===== src/rtl/ucsbece154b_dmem_resp.sv =====
// ucsbece154b_dmem_resp: latency-programmable data-memory responder with valid/ready request and response channels
// Optional build macro DMEM_MISALIGN_CHECK_EN: when defined, a non-word-aligned address is treated as a fault.
module ucsbece154b_dmem_resp #(
  parameter logic [31:0] BASE    = 32'h10000000,
  parameter int          DEPTH   = 64,
  parameter int          LATENCY = 2
) (
  input  logic        clk,
  input  logic        reset,
  input  logic        req_valid,
  output logic        req_ready,
  input  logic        req_we,
  input  logic [31:0] req_addr,
  input  logic [31:0] req_wdata,
  input  logic [3:0]  req_wstrb,
  output logic        resp_valid,
  input  logic        resp_ready,
  output logic [31:0] resp_rdata,
  output logic        resp_err
);
  localparam int         IW     = $clog2(DEPTH);
  localparam logic [1:0] S_IDLE = 2'd0;
  localparam logic [1:0] S_WAIT = 2'd1;
  localparam logic [1:0] S_RESP = 2'd2;
  localparam logic [3:0] LAT_M1 = 4'(LATENCY - 1);
  localparam logic [32:0] LO    = {1'b0, BASE};
  localparam logic [32:0] HI    = {1'b0, BASE} + 33'(4 * DEPTH);

  logic [31:0]   DATA [DEPTH];
  logic [1:0]    state_q, state_d;
  logic [3:0]    cnt_q, cnt_d;
  logic          we_q;
  logic [31:0]   addr_q, wdata_q;
  logic [3:0]    wstrb_q;
  logic [31:0]   rdata_q, rdata_d;
  logic          err_q, err_d;
  logic          accept, access, acc_we, in_range, misaligned, fault;
  logic [31:0]   acc_addr, acc_wdata;
  logic [3:0]    acc_wstrb;
  logic [IW-1:0] idx;

  assign accept = reset && state_q == S_IDLE && req_valid;
  // With a single-cycle latency the access happens on the accept edge itself, straight from the request bus.
  assign access    = (LATENCY == 1) ? accept : (reset && state_q == S_WAIT && cnt_q == '0);
  assign acc_we    = (LATENCY == 1) ? req_we    : we_q;
  assign acc_addr  = (LATENCY == 1) ? req_addr  : addr_q;
  assign acc_wdata = (LATENCY == 1) ? req_wdata : wdata_q;
  assign acc_wstrb = (LATENCY == 1) ? req_wstrb : wstrb_q;
  // 33-bit compare so a window near the top of the address space cannot wrap.
  assign in_range  = {1'b0, acc_addr} >= LO && {1'b0, acc_addr} < HI;
  assign idx       = IW'((acc_addr - BASE) >> 2);
`ifdef DMEM_MISALIGN_CHECK_EN
  assign misaligned = acc_addr[1:0] != 2'b00;
`else
  assign misaligned = 1'b0;
`endif
  assign fault      = !in_range || misaligned;

  assign req_ready  = reset && state_q == S_IDLE;
  assign resp_valid = state_q == S_RESP;
  assign resp_rdata = rdata_q;
  assign resp_err   = err_q;

  // Next-state: accept moves to WAIT (or RESP), counter expiry moves to RESP, response handshake returns to IDLE.
  always_comb begin
    state_d = accept ? ((LATENCY == 1) ? S_RESP : S_WAIT) :
              access ? S_RESP :
              (state_q == S_RESP && resp_ready) ? S_IDLE : state_q;
    cnt_d   = accept ? LAT_M1 : (state_q == S_WAIT && cnt_q != '0) ? cnt_q - 4'd1 : cnt_q;
    rdata_d = access ? ((fault || acc_we) ? '0 : DATA[idx]) : rdata_q;
    err_d   = access ? fault : err_q;
  end

  // Control and response registers; reset aborts any transaction in flight.
  always_ff @(posedge clk or negedge reset) begin
    if (!reset) begin
      state_q <= S_IDLE;
      cnt_q   <= '0;
      we_q    <= 1'b0;
      addr_q  <= '0;
      wdata_q <= '0;
      wstrb_q <= '0;
      rdata_q <= '0;
      err_q   <= 1'b0;
    end else begin
      state_q <= state_d;
      cnt_q   <= cnt_d;
      rdata_q <= rdata_d;
      err_q   <= err_d;
      if (accept) begin
        we_q    <= req_we;
        addr_q  <= req_addr;
        wdata_q <= req_wdata;
        wstrb_q <= req_wstrb;
      end
    end
  end

  // Word storage is not reset; stores write only the enabled byte lanes of an in-range word.
  always_ff @(posedge clk) begin
    if (access && acc_we && !fault)
      for (int b = 0; b < 4; b++)
        if (acc_wstrb[b]) DATA[idx][8*b +: 8] <= acc_wdata[8*b +: 8];
  end
endmodule


===== config.mk =====
export PLATFORM = asap7
export DESIGN_NAME = ucsbece154b_dmem_resp
export DESIGN_NICKNAME = d
export VERILOG_FILES = /design/src/rtl/ucsbece154b_dmem_resp.sv
export SDC_FILE = /design/constraint.sdc
export NUM_CORES = 2
export LEC_CHECK = 0
export BUFFER_PORTS_ARGS = -buffer_cell BUFx4_ASAP7_75t_R
export CAP_MARGIN = 15
export CELL_PAD_IN_SITES_DETAIL_PLACEMENT = 1
export CELL_PAD_IN_SITES_GLOBAL_PLACEMENT = 2
export CORE_UTILIZATION = 35
export CORNER = BC
export CTS_BUF_LIST = BUFx4_ASAP7_75t_R
export CTS_CLUSTER_DIAMETER = 30
export CTS_CLUSTER_SIZE = 8
export DETAILED_ROUTE_END_ITERATION = 16
export GPL_TIMING_DRIVEN = 0
export PLACE_DENSITY = 0.68
export RECOVER_POWER = 50
export SLEW_MARGIN = 30
export SYNTH_ARGS = -nofsm -noshare
export SYNTH_HDL_FRONTEND = slang
export SYNTH_SLANG_ARGS = --single-unit
export TNS_END_PERCENT = 10

===== constraint.sdc =====
# times in ps, capacitances in fF
create_clock -name clk -period 310 [get_ports clk]
set_input_delay 62 -clock clk [delete_from_list [all_inputs] [get_ports clk]]
set_output_delay 62 -clock clk [all_outputs]
set_load 10 [all_outputs]

==> results.py <==
metrics = {
    "sta": {
        "slew_viol_final": 0,
        "period_minus_slack_ps": 372,
        "tightestPinTransition_ps": 184,
        "finalWorstSetupSlack_ps": -62.1,
        "grt_setup_unrepaired": "yes",
        "max_freq_ghz": 2.69,
        "tns_ps": -43798,
        "setup_viol": 1971,
        "relSlewSlack": 0.424,
        "hold_violations": 0,
        "fin_worst_skew_ps": 10.6,
        "min_period_over_period": 1.20,
    },
    "finish": {
        "antenna_cells": 0,
        "area_delta_synth_final_pct": 10.4,
        "final_nets": 11900,
        "stdcell_count": 12600,
        "post-route-util": 0.388,
        "layout-drive-gt1-share": 0.379,
    },
    "placement": {
        "dpl.hpwl_um": 65200,
        "dp.cells": 11700,
        "gp_congestion": 0.765,
        "numPortBuffers": 105,
    },
    "routing": {
        "first_pass_iters": 6,
        "wl_per_cell_um": 7.48,
        "avgViaCountPerCell": 11.1,
        "initialDrtViolationCount": 3471,
        "postRouteAntennaNets": 0,
        "vias": 140000,
        "drc": 0,
        "wl_um": 94300,
    },
    "hold_path": {
        "min_path_type": "input pin to async pin",
    },
    "clock_tree": {
        "ctsRootBufferMaster": "BUFx4",
        "clkSlewWorstSetupHoldPaths_ps": 16,
        "htree_levels": 5,
        "clock-sinks": 2154,
        "numCtsBuffers": 307,
        "insertion_delay_ps": 128,
        "cts.path.max_buffers": 4,
        "cts_tree": "built",
    },
    "worst_setup_path": {
        "start_kind": "register",
        "path_max_fanout": 10,
        "startpoint": "acc_addr[2]$_DFFE_PN0P_",
        "crit_path_end_kind": "register",
        "cp.arrival_ps": 489,
        "cp.required_ps": 427,
        "path_class": "register to register",
        "r2r-start": "acc_addr[2]$_DFFE_PN0P_",
        "reg2reg_slack_ps": -62,
    },
    "floorplanning": {
        "fp.dieW_um": 67.0,
        "start_util": 0.351,
        "die_h_um": 67.0,
        "coreArea_um2": 4210,
        "dieArea_um2": 4490,
        "num_rows": 240,
        "top_level_ports": 108,
    },
    "global_route": {
        "groute.layer.m2.usage": 0.442,
        "grt_pass1_vias": 106000,
        "grt_first_pass_wirelength_um": 113000,
        "grt_use_m3": 0.430,
        "overflow": 0,
        "grt-busiest-layer": "M2",
        "grt_max_degree": 39,
        "grt_usage": 0.239,
        "grt_use_m4": 0.180,
    },
    "flow_run": {
        "max_cap_violations": 0,
    },
    "synth": {
        "synth_compound_area_frac": 0.301,
        "synth_xor_area_frac": 0.000325,
        "synth_comb_area_leader": "compound AO/OA/AOI/OAI gates",
        "yosysMostFrequentCell": "DFFHQNx1",
        "synth_cell_types": 40,
        "ys_seq_area_frac": 0.431,
        "ys_warn_count": 1,
        "synthSimpleGateAreaFrac": 0.187,
        "netlist.area_leader.share": 0.404,
        "async_reset_ff_frac": 0.0492,
        "yosys-top-cells-count": "DFFHQNx1 (2048), AOI21x1 (1588), AND2x2 (1389), BUFx2 (1092), INVx1 (693)",
        "synth_fa_ha_area_frac": 0,
        "synth_area_leaders": "DFFHQNx1 (40%), AOI21x1 (13%), AND2x2 (8.2%)",
        "synthCells": 10700,
        "synth_area_um2": 1480,
        "syn_area_per_cell_um2": 0.138,
        "synthFlopType": "DFFHQNx1",
        "ys_seq_elements": 2154,
        "yosysTopAreaCell": "DFFHQNx1",
    },
    "power_and_ir_drop": {
        "p_per_area_nw_per_um2": 27400,
        "leakage_nw": 1140,
        "power.total_mw": 44.8,
        "irDropWorstVdd_mv": 20.9,
    },
    "outcome": {
        "violations": "negative setup slack",
        "outcome": "finished with violations",
    },
}
-- critical path, cell delays in order, from the launching register on --
cell	delay [ps]
DFFASRHQNx1	44
BUFx6f	17
BUFx12f	19
NOR2x2	13
BUFx3	22
AO221x2	58
AO221x1	25
AO222x2	34
OR4x1	37
AO32x1	27
-- sequential cells by signal (all words and copies together) (netlist names) --
register / flops
state_q: 2
acc_we: 1
cnt_q: 4
acc_wdata: 32
acc_wstrb: 4
resp_err: 1
acc_addr: 30
DATA: 2048
resp_rdata: 32
-- path summary, 6_finish.rpt --
check,to,depth (start not counted)
max in group asynchronous,resp_rdata[10]$_DFFE_PN0P_,8
worst min register to register,DATA[17][19]$_DFFE_PP_,1
worst max register to register,resp_rdata[18]$_DFFE_PN0P_,9
worst max-delay path,resp_rdata[18]$_DFFE_PN0P_,9
min in group clk,acc_wdata[7]$_DFFE_PN0P_,7
worst min-delay path,resp_rdata[25]$_DFFE_PN0P_,7
-- through the flow --
stage	setup slack (ps)	hold WS [ps]	instance area, um^2
floorplan	35.3	34.0	1480
global placement	-253	34.7	1510
detailed placement	-165	35.1	1520
CTS	-37.9	0.498	1600
global route	-49.3	5.77	1630
finish	-62.1	13.3	1630
-- power by group --
| group | switching, mW | internal (mW) |
|---|---|---|
| clock network | 3.95 | 2.64 |
| registers | 0.167 | 10.6 |
| logic | 19.1 | 8.32 |
-- logic make-up after synthesis --
logic type,after synthesis
xor gates and xnor gates,3
DFF,2154
buffers and inverters,1884
other,1
AOI/OAI and AO/OA,3622
and+or+nand+nor,3070
-- area by class of cell --
class / count / area (um^2)
Tap cell: 722 / 21.1
Buffer: 1187 / 112
Inverter: 696 / 30.6
Fill cell: 23900 / 2580
Tie cell: 106 / 4.64
Timing Repair Buffer: 693 / 61.3
Multi-Input combinational cell: 6695 / 728
Clock inverter: 20 / 1.41
Sequential cell: 2154 / 637
Clock buffer: 342 / 34.9
-- cells in the final DEF (no fill, tap or decap), drive strengths merged, types with 32 or more instances in the layout --
cell type,synthesis,layout
AND2,1389,1389
AND3,309,309
AND4,426,426
AO21,236,236
AO22,73,73
AO221,483,483
AO222,32,32
AOI21,1588,1588
BUF,1188,2222
DFFASRHQN,106,106
DFFHQN,2048,2048
INV,696,716
NAND2,525,525
NOR2,75,75
OA21,492,492
OA211,39,39
OA22,106,106
OA222,39,39
OAI22,457,457
OR3,259,259
OR4,66,66
TIEHI,1,106
-- timing repair --
| item | in CTS | in global routing |
|---|---|---|
| setup buffers | 45 | 114 |
| cloned | 4 | 6 |
| pin swaps | 48 | 94 |
| hold endpoints to repair | 133 | 0 |
| hold buffers | 415 | 0 |
| setup endpoints to repair | 2061 | 2068 |
| resized for setup | 673 | 477 |
-- per-layer routing --
metal  wire length, um  vias up
M4               17700     3783
M6                 962       36
M5                8730      522
M7                  67        -
M2               27300    79800
M3               39500    16600
M1                   -    39600
Power figures use the tool's default switching activity.
